==> src/rtl/avalon_mem_master_if.sv <==
// CPU request/response channel plus Avalon-MM master bus for avalon_mem_master.
interface avalon_mem_master_if;
    logic        req_valid;
    logic        req_ready;
    logic        req_write;
    logic [1:0]  req_size;
    logic        req_signed;
    logic [31:0] req_addr;
    logic [31:0] req_wdata;
    logic        resp_valid;
    logic        resp_error;
    logic [31:0] resp_rdata;
    logic [31:0] address;
    logic        read;
    logic        write;
    logic [3:0]  byteenable;
    logic [31:0] writedata;
    logic [31:0] readdata;
    logic        waitrequest;

    modport master (
        input  req_valid, req_write, req_size, req_signed, req_addr, req_wdata,
        input  readdata, waitrequest,
        output req_ready, resp_valid, resp_error, resp_rdata,
        output address, read, write, byteenable, writedata
    );

    modport slave (
        output req_valid, req_write, req_size, req_signed, req_addr, req_wdata,
        output readdata, waitrequest,
        input  req_ready, resp_valid, resp_error, resp_rdata,
        input  address, read, write, byteenable, writedata
    );
endinterface

==> src/rtl/avalon_mem_master.sv <==
// Single-transfer Avalon-MM master: turns byte/half/word CPU loads and stores into
// lane-aligned Avalon accesses, with optional waitrequest timeout.
module avalon_mem_master #(
    parameter int WAIT_LIMIT = 255
) (
    input  logic               clk,
    input  logic               reset,
    avalon_mem_master_if.master bus
);
    typedef enum logic [1:0] {IDLE, READ, WRITE, DONE} state_t;

    localparam int CNT_W  = (WAIT_LIMIT > 1) ? $clog2(WAIT_LIMIT) : 1;
    localparam int LIM_M1 = (WAIT_LIMIT > 0) ? WAIT_LIMIT - 1 : 0;

    state_t           state;
    logic [CNT_W-1:0] stall_cnt;
    logic [1:0]       size_q;
    logic [1:0]       off_q;
    logic             sgn_q;

    logic             bad_req;
    logic [3:0]       be_c;
    logic [31:0]      wd_c;

    // Selected byte/half moved to bit 0, then zero- or sign-extended.
    function automatic logic [31:0] extract_load(input logic [31:0] rd, input logic [1:0] size,
                                                 input logic [1:0] off, input logic sgn);
        logic [7:0]  b;
        logic [15:0] h;
        b = rd[{off, 3'b000} +: 8];
        h = off[1] ? rd[31:16] : rd[15:0];
        case (size)
            2'b00:   return {{24{sgn & b[7]}}, b};
            2'b01:   return {{16{sgn & h[15]}}, h};
            default: return rd;
        endcase
    endfunction

    always_comb begin
        bad_req = 1'b0;
        be_c    = 4'b0000;
        wd_c    = 32'h0;
        case (bus.req_size)
            2'b00: begin
                be_c = 4'b0001 << bus.req_addr[1:0];
                wd_c = {24'h0, bus.req_wdata[7:0]} << {bus.req_addr[1:0], 3'b000};
            end
            2'b01: begin
                bad_req = bus.req_addr[0];
                be_c    = bus.req_addr[1] ? 4'b1100 : 4'b0011;
                wd_c    = bus.req_addr[1] ? {bus.req_wdata[15:0], 16'h0}
                                          : {16'h0, bus.req_wdata[15:0]};
            end
            2'b10: begin
                bad_req = |bus.req_addr[1:0];
                be_c    = 4'b1111;
                wd_c    = bus.req_wdata;
            end
            default: bad_req = 1'b1;
        endcase
    end

    assign bus.req_ready = (state == IDLE);

    always_ff @(posedge clk) begin
        if (reset) begin
            state           <= IDLE;
            stall_cnt       <= '0;
            size_q          <= 2'b00;
            off_q           <= 2'b00;
            sgn_q           <= 1'b0;
            bus.read        <= 1'b0;
            bus.write       <= 1'b0;
            bus.address     <= 32'h0;
            bus.byteenable  <= 4'b0000;
            bus.writedata   <= 32'h0;
            bus.resp_valid  <= 1'b0;
            bus.resp_error  <= 1'b0;
            bus.resp_rdata  <= 32'h0;
        end else begin
            bus.resp_valid <= 1'b0;
            case (state)
                IDLE: begin
                    if (bus.req_valid) begin
                        size_q         <= bus.req_size;
                        off_q          <= bus.req_addr[1:0];
                        sgn_q          <= bus.req_signed;
                        bus.resp_rdata <= 32'h0;
                        bus.resp_error <= 1'b0;
                        if (bad_req) begin
                            // Rejected requests never touch the bus.
                            state          <= DONE;
                            bus.resp_valid <= 1'b1;
                            bus.resp_error <= 1'b1;
                        end else begin
                            state          <= bus.req_write ? WRITE : READ;
                            bus.read       <= ~bus.req_write;
                            bus.write      <= bus.req_write;
                            bus.address    <= {bus.req_addr[31:2], 2'b00};
                            bus.byteenable <= be_c;
                            bus.writedata  <= bus.req_write ? wd_c : 32'h0;
                            stall_cnt      <= '0;
                        end
                    end
                end
                READ, WRITE: begin
                    if (!bus.waitrequest) begin
                        state          <= DONE;
                        bus.read       <= 1'b0;
                        bus.write      <= 1'b0;
                        bus.resp_valid <= 1'b1;
                        bus.resp_error <= 1'b0;
                        bus.resp_rdata <= (state == READ)
                                        ? extract_load(bus.readdata, size_q, off_q, sgn_q) : 32'h0;
                    end else if (WAIT_LIMIT > 0 && stall_cnt == CNT_W'(LIM_M1)) begin
                        // This stall cycle is the WAIT_LIMIT-th: abandon the transfer.
                        state          <= DONE;
                        bus.read       <= 1'b0;
                        bus.write      <= 1'b0;
                        bus.resp_valid <= 1'b1;
                        bus.resp_error <= 1'b1;
                        bus.resp_rdata <= 32'h0;
                    end else begin
                        stall_cnt <= stall_cnt + 1'b1;
                    end
                end
                default: state <= IDLE;
            endcase
        end
    end
endmodule

==> src/flat_wrapper.sv <==
// flat-port wrapper written by rule: the top's interface ports become plain ports
module avalon_mem_master_flat 
#(
    parameter int WAIT_LIMIT = 255
)
  (clk, reset, bus_req_valid, bus_req_write, bus_req_size, bus_req_signed, bus_req_addr, bus_req_wdata, bus_readdata, bus_waitrequest, bus_req_ready, bus_resp_valid, bus_resp_error, bus_resp_rdata, bus_address, bus_read, bus_write, bus_byteenable, bus_writedata);
  avalon_mem_master_if bus_i ();
  input  logic clk;
  input  logic reset;
  input wire logic [$bits(bus_i.req_valid)-1:0] bus_req_valid;
  input wire logic [$bits(bus_i.req_write)-1:0] bus_req_write;
  input wire logic [$bits(bus_i.req_size)-1:0] bus_req_size;
  input wire logic [$bits(bus_i.req_signed)-1:0] bus_req_signed;
  input wire logic [$bits(bus_i.req_addr)-1:0] bus_req_addr;
  input wire logic [$bits(bus_i.req_wdata)-1:0] bus_req_wdata;
  input wire logic [$bits(bus_i.readdata)-1:0] bus_readdata;
  input wire logic [$bits(bus_i.waitrequest)-1:0] bus_waitrequest;
  output wire logic [$bits(bus_i.req_ready)-1:0] bus_req_ready;
  output wire logic [$bits(bus_i.resp_valid)-1:0] bus_resp_valid;
  output wire logic [$bits(bus_i.resp_error)-1:0] bus_resp_error;
  output wire logic [$bits(bus_i.resp_rdata)-1:0] bus_resp_rdata;
  output wire logic [$bits(bus_i.address)-1:0] bus_address;
  output wire logic [$bits(bus_i.read)-1:0] bus_read;
  output wire logic [$bits(bus_i.write)-1:0] bus_write;
  output wire logic [$bits(bus_i.byteenable)-1:0] bus_byteenable;
  output wire logic [$bits(bus_i.writedata)-1:0] bus_writedata;
  assign bus_i.req_valid = bus_req_valid;
  assign bus_i.req_write = bus_req_write;
  assign bus_i.req_size = bus_req_size;
  assign bus_i.req_signed = bus_req_signed;
  assign bus_i.req_addr = bus_req_addr;
  assign bus_i.req_wdata = bus_req_wdata;
  assign bus_i.readdata = bus_readdata;
  assign bus_i.waitrequest = bus_waitrequest;
  assign bus_req_ready = bus_i.req_ready;
  assign bus_resp_valid = bus_i.resp_valid;
  assign bus_resp_error = bus_i.resp_error;
  assign bus_resp_rdata = bus_i.resp_rdata;
  assign bus_address = bus_i.address;
  assign bus_read = bus_i.read;
  assign bus_write = bus_i.write;
  assign bus_byteenable = bus_i.byteenable;
  assign bus_writedata = bus_i.writedata;
  avalon_mem_master #(.WAIT_LIMIT(WAIT_LIMIT)) u_core (.clk(clk), .reset(reset), .bus(bus_i));
endmodule
==> config.mk <==
export PLATFORM = asap7
export DESIGN_NAME = avalon_mem_master_flat
export DESIGN_NICKNAME = d
export VERILOG_FILES = /design/src/rtl/avalon_mem_master_if.sv /design/src/rtl/avalon_mem_master.sv /design/src/flat_wrapper.sv
export SDC_FILE = /design/constraint.sdc
export NUM_CORES = 1
export LEC_CHECK = 0
export ABC_AREA = 1
export BUFFER_PORTS_ARGS = -buffer_cell BUFx2_ASAP7_75t_R
export CAP_MARGIN = 20
export CELL_PAD_IN_SITES_DETAIL_PLACEMENT = 1
export CELL_PAD_IN_SITES_GLOBAL_PLACEMENT = 1
export CORE_UTILIZATION = 30
export CORNER = WC
export DETAILED_ROUTE_END_ITERATION = 10
export PLACE_DENSITY_LB_ADDON = 0.15
export REMOVE_ABC_BUFFERS = 1
export SKIP_LAST_GASP = 1
export SYNTH_ARGS = -nofsm -noshare
export SYNTH_HDL_FRONTEND = slang
export SYNTH_SLANG_ARGS = --single-unit
==> constraint.sdc <==
# times in ps, capacitances in fF
create_clock -name clk -period 774 [get_ports clk]
set_input_delay 116.1 -clock clk [delete_from_list [all_inputs] [get_ports clk]]
set_output_delay 116.1 -clock clk [all_outputs]
set_load 5 [all_outputs]
# Word level (Yosys, flattened, before mapping)
# Index checks and enable logic that the tools add are counted.
[word_totals]
in_bits = 104
out_inout_bits = 105
register_bits = 117
word_cells = 85
[classes]
bitwise = 4
addsub = 1
muxes = 41
shift = 3
eq_ne = 11
n_reduce_logical = 12
[op_table]
columns = ["op", "count"]
rows = [
  ["32-bit two-way mux", 6],
  ["32-bit case mux with 2 select lines", 2],
  ["32-bit case mux with 3 select lines", 1],
  ["8-bit two-way mux", 4],
  ["32-bit by 6-bit indexed part select with 8-bit output", 1],
  ["8-bit by 5-bit left shift with 32-bit output", 1],
  ["16-bit two-way mux", 1],
  ["8-bit case mux with 2 select lines", 1],
  ["1-bit two-way mux", 13],
  ["4-bit case mux with 3 select lines", 1],
  ["2-bit two-way mux", 5],
  ["8-bit by 1-bit adder with 8-bit output (second input constant)", 1],
  ["8-bit == test (second input constant)", 1],
  ["2-bit inequality test (second input constant)", 4],
  ["1-bit case mux with 2 select lines", 4],
  ["2-bit by 1-bit == test with 1-bit output (second input constant)", 3],
  ["2-bit zero test", 3],
  ["3-bit AND reduction", 2],
  ["5-bit AND reduction", 1],
  ["2-bit == test (second input constant)", 2],
  ["4-bit two-way mux", 1],
  ["2-bit case mux with 2 select lines", 1],
  ["2-bit AND reduction", 2],
  ["4-bit AND reduction", 1],
  ["7 further kinds", 10],
]

# Longest topological paths before layout
# Gate-level depths: netlist of run 1.
[depth]
word_depth = 6
mapped_depth = 9
mapped_depth_nobuf = 8

# Worst setup path after synthesis of run 1
# Ideal clock, no wire load.
[synth_path]
path_type = "in2reg"
from = "in bus_req_size[1]"
to = "reg, netlist name u_core.bus.writedata[13]"
setup_ps = 30.0
stages = 9
arrival_time_ps = 381.8
path_slack_ps = 362.2
t_required_ps = 744.0
path_cell_list = "INVx2 NAND2x2 NAND2x1 NAND3x2 NAND2x2 INVx3 BUFx3 NAND2x1 OAI21x1"
[synth_between]
elab_chain_len = 4
word_cells_on_any_way = 8
[synth_lines]
columns = ["item", "line", "source"]
rows = [
  ["from (decl)", "flat_wrapper.sv:12", "input wire logic [$bits(bus_i.req_size)-1:0] bus_req_size;"],
  ["2-bit == test, or another cell as far along", "avalon_mem_master.sv:43", "case (bus.req_size)"],
  ["1-bit case mux with 3 select lines", "avalon_mem_master.sv:43", ""],
  ["1-bit inverter (no line)", "n/a", ""],
  ["3-bit AND reduction (no line)", "n/a", ""],
]
# Parallel ways exist; a longest one is shown, timed or not.
# A chain may end at the register's enable or synchronous reset.

# Worst setup path after layout of run 1
[layout_path]
from = "reg u_core.state[1]"
to = "reg, netlist name u_core.bus.resp_rdata[15]"
[layout_between]
elab_chain_len = 4
word_cells_on_any_way = 11
[layout_lines]
columns = ["item", "line", "source"]
rows = [
  ["from (decl)", "avalon_mem_master.sv:15", "state_t state;"],
  ["from (signal assigned)", "avalon_mem_master.sv:96", "state <= bus.req_write ? WRITE : READ;"],
  ["2-bit == test or 2-bit by 1-bit == test with 1-bit output (tied branches)", "avalon_mem_master.sv:82, avalon_mem_master.sv:113", ""],
  ["2-bit OR reduction or 32-bit two-way mux (tied branches)", "avalon_mem_master.sv:82, avalon_mem_master.sv:114", ""],
  ["3-bit by 2-bit inequality test with 1-bit output (no line), or another cell as far along", "n/a", ""],
  ["3-bit AND reduction (no line) or 32-bit case mux with 2 select lines (tied branches)", "n/a", ""],
]
# Parallel ways exist; a longest one is shown, timed or not.

==> impl_metrics.toml, run 1 <==
[worst_setup_path]
required_ps = 867
cp_cell_sequence = "INVx2 > NAND2x1 > NAND2x1 > INVx2 > AOI21x1 > BUFx5 > NAND2x1 > AOI21x1"
cp.arrival_ps = 662
timing.critical_path.from = "u_core.state[1]"
crit_fanout = 33
cpMostUsedCell = "NAND2x1"
rr_startpoint = "u_core.state[1]"
slowest_stage = "DFFHQNx1"
end_kind = "register"
crit_path_start_kind = "register"
max_stage_delay_ps = 101
worst-setup-path-type = "reg2reg"

[cts]
clockBufferDepth = 2
cts.clk_slew.worst_paths_ps = 23
insertion_delay_ps = 123
post-cts-setup-buffers = 0
clkSinkCount = 117
numCtsBuffers = 17
post_cts_resize_count = 0
cts_root_buf = "BUFx4"
cts_tree = "done"
cts_hold_buf = 0
htreeDepth = 4

[placement]
place.gp.congestion = 0.542
hpwl_mm = 1.86
io_buffers = 206

[drt]
m3_length_mm = 1.06
num_vias = 7197
viasPerCell = 6.14
ant_nets = 0
dr_wl_m4_um = 244
wl_per_cell_um = 2.08
drc = 0
routed_wl_mm = 2.43
drtPass1Iterations = 4
drt_iter0_markers = 107
wl_m2_mm = 1.00

[sta]
fmax_mhz = 1760
slew_headroom = 0.262
layout_min_cycle_time_ps = 568
worstMarginPinSlew_ps = 236
timing.final.crit_share = 0.734
setup_violations = 0
hold_ws_ps = 18.8
finClkSkew_ps = 7.57
maxSlewViolCount = 0
hold_viol = 0
tns_ps = 0
rsz0062_at_grt = "no"

[global_routing]
grt_max_degree = 34
grt_pass1_vias = 7401
overflow = 0
grt_pass1_wl_mm = 3.75
grt.total_usage = 0.0764

[floorplan]
rows = 66
core-area_um2 = 319
die_h_um = 19.9
start_util = 0.303
num_io_pins = 209
dieArea_um2 = 398
die_w_um = 19.9

[power]
leakage_nw = 1580
p_seq_frac = 0.336
pwr-share-clk = 0.427
power.switching_w = 0.000143
pwr-share-comb = 0.237
p_sw_frac = 0.297
internal_power_w = 0.000338
vdd_drop_max_mv = 1.27
power.density_nw_per_um2 = 4020

[hold_path]
holdCritPathClass = "in2reg"
worstHoldStart = "bus_req_addr[23]"

[cells_and_area]
final_cell_mix = "216 x BUFx2, 188 x INVx1, 116 x DFFHQNx1"
diodes = 0
n_fill_cell = 2049
drive_gt1_frac = 0.350
final_common_cell = "BUFx2"
areaGrowthSynthToFinish_pct = 24.3
fin_nets = 1131

[synthesis]
ys_async_sr_fraction = 0
ys_seq_elements = 117
syn_inst = 830
syn-cell-area_um2 = 96.6
ys.flop_type = "DFFHQNx1"
syn_avg_cell_area_um2 = 0.116
yosys_warnings = 1
synth_cell_types = 28
yosysSeqAreaShare = 0.353

[flow_run]
maxCapViolCount = 0

[run_status]
status = "complete, no violations"
==> power groups by stage <==
stage	Combinational (W)	Sequential, W	Clock, W
finish	0.000114	0.000162	0.000206
global route	0.000122	0.000163	0.000214
detailed placement	0.000117	0.000167	0
floorplan	0.0000857	0.000167	0
CTS	0.000117	0.000162	0.000209
global placement	0.000117	0.000167	0
==> synthesized netlist by cell type, types with 16 or more instances <==
master / number / area share
AND3x1: 16 / 0.014
NOR2x1: 35 / 0.032
OAI22x1: 33 / 0.050
INVx1: 188 / 0.085
BUFx2: 30 / 0.023
OAI21x1: 75 / 0.091
AOI21x1: 53 / 0.064
DFFHQNx1: 117 / 0.35
NAND2x1: 91 / 0.082
AND2x2: 47 / 0.043
OA21x2: 40 / 0.042
AO21x1: 32 / 0.029
==> metal layers <==
metal	up-vias	track usage	part of all wire
M2	3750	0.164	0.41
M5	0	0.0276	0.051
M6	0	0	0
M4	114	0.0403	0.10
M1	3003	-	-
M3	330	0.143	0.44
M7	-	0	0
==> worst paths after layout <==
check                              endpoint  slack [ps]  cells past startpoint
hold / removal       u_core.bus.address[23]          19                      3
setup / recovery  u_core.bus.resp_rdata[15]         206                      8
hold reg to reg      u_core.bus.address[19]          77                      1
setup reg to reg  u_core.bus.resp_rdata[15]         206                      8
==> cells by family after synthesis <==
logic type,share of synthesized area
buffers and inverters,0.127
other,0.000453
DFF,0.353
xor gates and xnor gates,0.00166
and+or+nand+nor,0.209
AOI/OAI and AO/OA,0.309
==> registers in the layout, indices dropped and copies added (netlist names) <==
name / count
u_core.bus.resp_valid: 1
u_core.bus.resp_rdata: 32
u_core.bus.read: 1
u_core.size_q: 2
u_core.bus.writedata: 32
u_core.stall_cnt: 8
u_core.sgn_q: 1
u_core.bus.resp_error: 1
u_core.off_q: 2
u_core.state: 2
u_core.bus.byteenable: 4
u_core.bus.write: 1
u_core.bus.address: 30
==> critical path, delay by kind of cell, from the launching register on <==
kind                   cells  cell delay, ps
AOI/OAI and AO/OA          2              72
and+or+nand+nor            3             155
DFF                        1             101
buffers and inverters      3             178
==> through the flow <==
step | setup slack (ps) | power [W] | utilization | area [um^2] | std cells
global placement | 181 | 0.000284 | 0.355 | 113 | 1140
finish | 206 | 0.000483 | 0.377 | 120 | 1172
floorplan | 145 | 0.000253 | - | 92.9 | 786
detailed placement | 174 | 0.000284 | 0.355 | 113 | 1140
global route | 181 | 0.000499 | 0.377 | 120 | 1172
CTS | 207 | 0.000488 | 0.377 | 120 | 1172
==> final cells by class <==
type	instances	area (um^2)	share of cell area
Clock buffer	28	6.52	0.0543
Clock inverter	4	0.335	0.00279
Inverter	194	8.59	0.0715
Multi-Input combinational cell	473	50.2	0.418
Sequential cell	117	34.1	0.284
Tap cell	132	3.85	0.0321
Tie cell	2	0.0875	0.000729
Timing Repair Buffer	222	16.4	0.136
No activity file was read; power rests on OpenSTA's default activity.
==> inputs of run 2 (changes only) <==
- clock period: 774 -> 570 ps (I/O delays scaled with it)
==> run 2 against run 1 <==
Compared with the run above:
- die area unchanged
- critical path depth down 2
- clock-buffer cell count down 3
- first-iteration DRC count down 27%
==> impl_metrics.toml, run 2 (synthesis gave the netlist of run 1 again) <==
[cts]
clockBufferDepth = 2
htreeDepth = 4
cts_root_buf = "BUFx4"
cts.clk_slew.worst_paths_ps = 23
post_cts_resize_count = 0
numCtsBuffers = 17
cts_hold_buf = 31
insertion_delay_ps = 124
post-cts-setup-buffers = 0
cts_tree = "done"
clkSinkCount = 117

[cells_and_area]
diodes = 0
fin_nets = 1172
final_cell_mix = "252 x BUFx2, 188 x INVx1, 116 x DFFHQNx1"
reg_top3 = "u_core.bus.resp_rdata: 32 flops, u_core.bus.writedata: 32 flops, u_core.bus.address: 30 flops"
drive_gt1_frac = 0.375
final_common_cell = "BUFx2"
areaGrowthSynthToFinish_pct = 27.8

[placement]
hpwl_mm = 1.88
place.gp.congestion = 0.544
place_ws_ps = 77.6
io_buffers = 206

[global_routing]
grt.total_usage = 0.0767
busiest_layer = "M2"
grt.m2_usage = 0.169
grt_pass1_wl_mm = 3.80
grtUsagem4 = 0.0376
grt_max_degree = 47
overflow = 0
grt.m3_usage = 0.145
grt_pass1_vias = 7666

[drt]
ant_nets = 0
num_vias = 7324
viasPerCell = 6.04
routed_wl_mm = 2.45
drt_iter0_markers = 78
drc = 0
wl_per_cell_um = 2.02
drtPass1Iterations = 2

[sta]
slew_headroom = 0.248
timing.final.crit_share = 0.855
setup_violations = 0
fmax_mhz = 2050
maxSlewViolCount = 0
rsz0062_at_grt = "no"
hold_viol = 0
layout_min_cycle_time_ps = 487
finClkSkew_ps = 7.43
hold_ws_ps = 9.44
worstMarginPinSlew_ps = 241
finalWorstSetupSlack_ps = 82.6

[worst_setup_path]
crit_fanout = 25
rrSetupSlack_ps = 83
cp.arrival_ps = 583
timing.critical_path.from = "u_core.state[1]"
r2r-end = "u_core.bus.address[15]"
worstRegToRegCells = 6
end_kind = "register"
required_ps = 666
rr_startpoint = "u_core.state[1]"
worst-setup-path-type = "reg2reg"
setup.worst_path.end = "u_core.bus.address[15]"
crit_path_start_kind = "register"

[run_status]
status = "complete, no violations"

[hold_path]
hold_depth = 2
holdCritPathClass = "in2reg"

[power]
power.density_nw_per_um2 = 5350
leakage_nw = 1630
vdd_drop_max_mv = 1.80
power_w = 0.000661

[floorplan]
die_w_um = 19.9
dieArea_um2 = 398
die_h_um = 19.9
core-area_um2 = 319
start_util = 0.303
rows = 66
num_io_pins = 209

[flow_run]
maxCapViolCount = 0
==> run 2: changes by cell type in the layout (fill, tap and decap cells not counted), sizes merged <==
cell,before,now
BUF,250,288
INV,198,201
==> run 2: routing by layer <==
layer	part of all wire	routed length, um
M2	0.42	1030
M3	0.44	1080
M4	0.092	226
M5	0.047	115
M6	0	0
M7	0	0
==> run 2: how the worst min path moves through the flow <==
stage | start | end | slack, ps
2_1_floorplan | u_core.bus.address[10] | u_core.bus.address[10] | 74
3_3_place_gp | u_core.bus.address[31] | u_core.bus.address[31] | 77
3_5_place_dp | u_core.bus.address[11] | u_core.bus.address[11] | 77
4_1_cts | bus_req_addr[1] | u_core.off_q[1] | 5
5_1_grt | bus_req_addr[1] | u_core.off_q[1] | 0.3
6_report | bus_req_addr[1] | u_core.off_q[1] | 9
==> run 2: critical path, stage by stage, from the launching register on <==
cell and delay [ps]:
DFFHQNx1 99, AND3x1 96, INVx1 49, NOR2x2 55
NAND2x2 54, BUFx6f 62, OAI22x1 31
==> run 2: where the power goes <==
part	leakage [nW]	internal (W)	switching, W
Clock	144	0.000189	0.0000913
Sequential	301	0.000210	0.00000838
Combinational	1190	0.0000606	0.000101
==> run 2: final cells by class <==
cell class	count	area [um^2]
clock buffer	25	6.17
clock inverter	7	0.700
fill	2114	195
inverter	194	8.59
multi-input combinational	473	50.2
sequential	117	34.1
tap	132	3.85
tie	2	0.0875
timing repair buffer	263	19.7
==> run 2: stage by stage <==
| stage | std cells | setup TNS, ps | util | cell area [um^2] |
|---|---|---|---|---|
| floorplan | 786 | -2180 | - | 92.9 |
| global placement | 1150 | 0 | 0.359 | 114 |
| detailed placement | 1150 | 0 | 0.359 | 114 |
| CTS | 1213 | 0 | 0.387 | 123 |
| global route | 1213 | 0 | 0.387 | 123 |
| finish | 1213 | 0 | 0.387 | 123 |
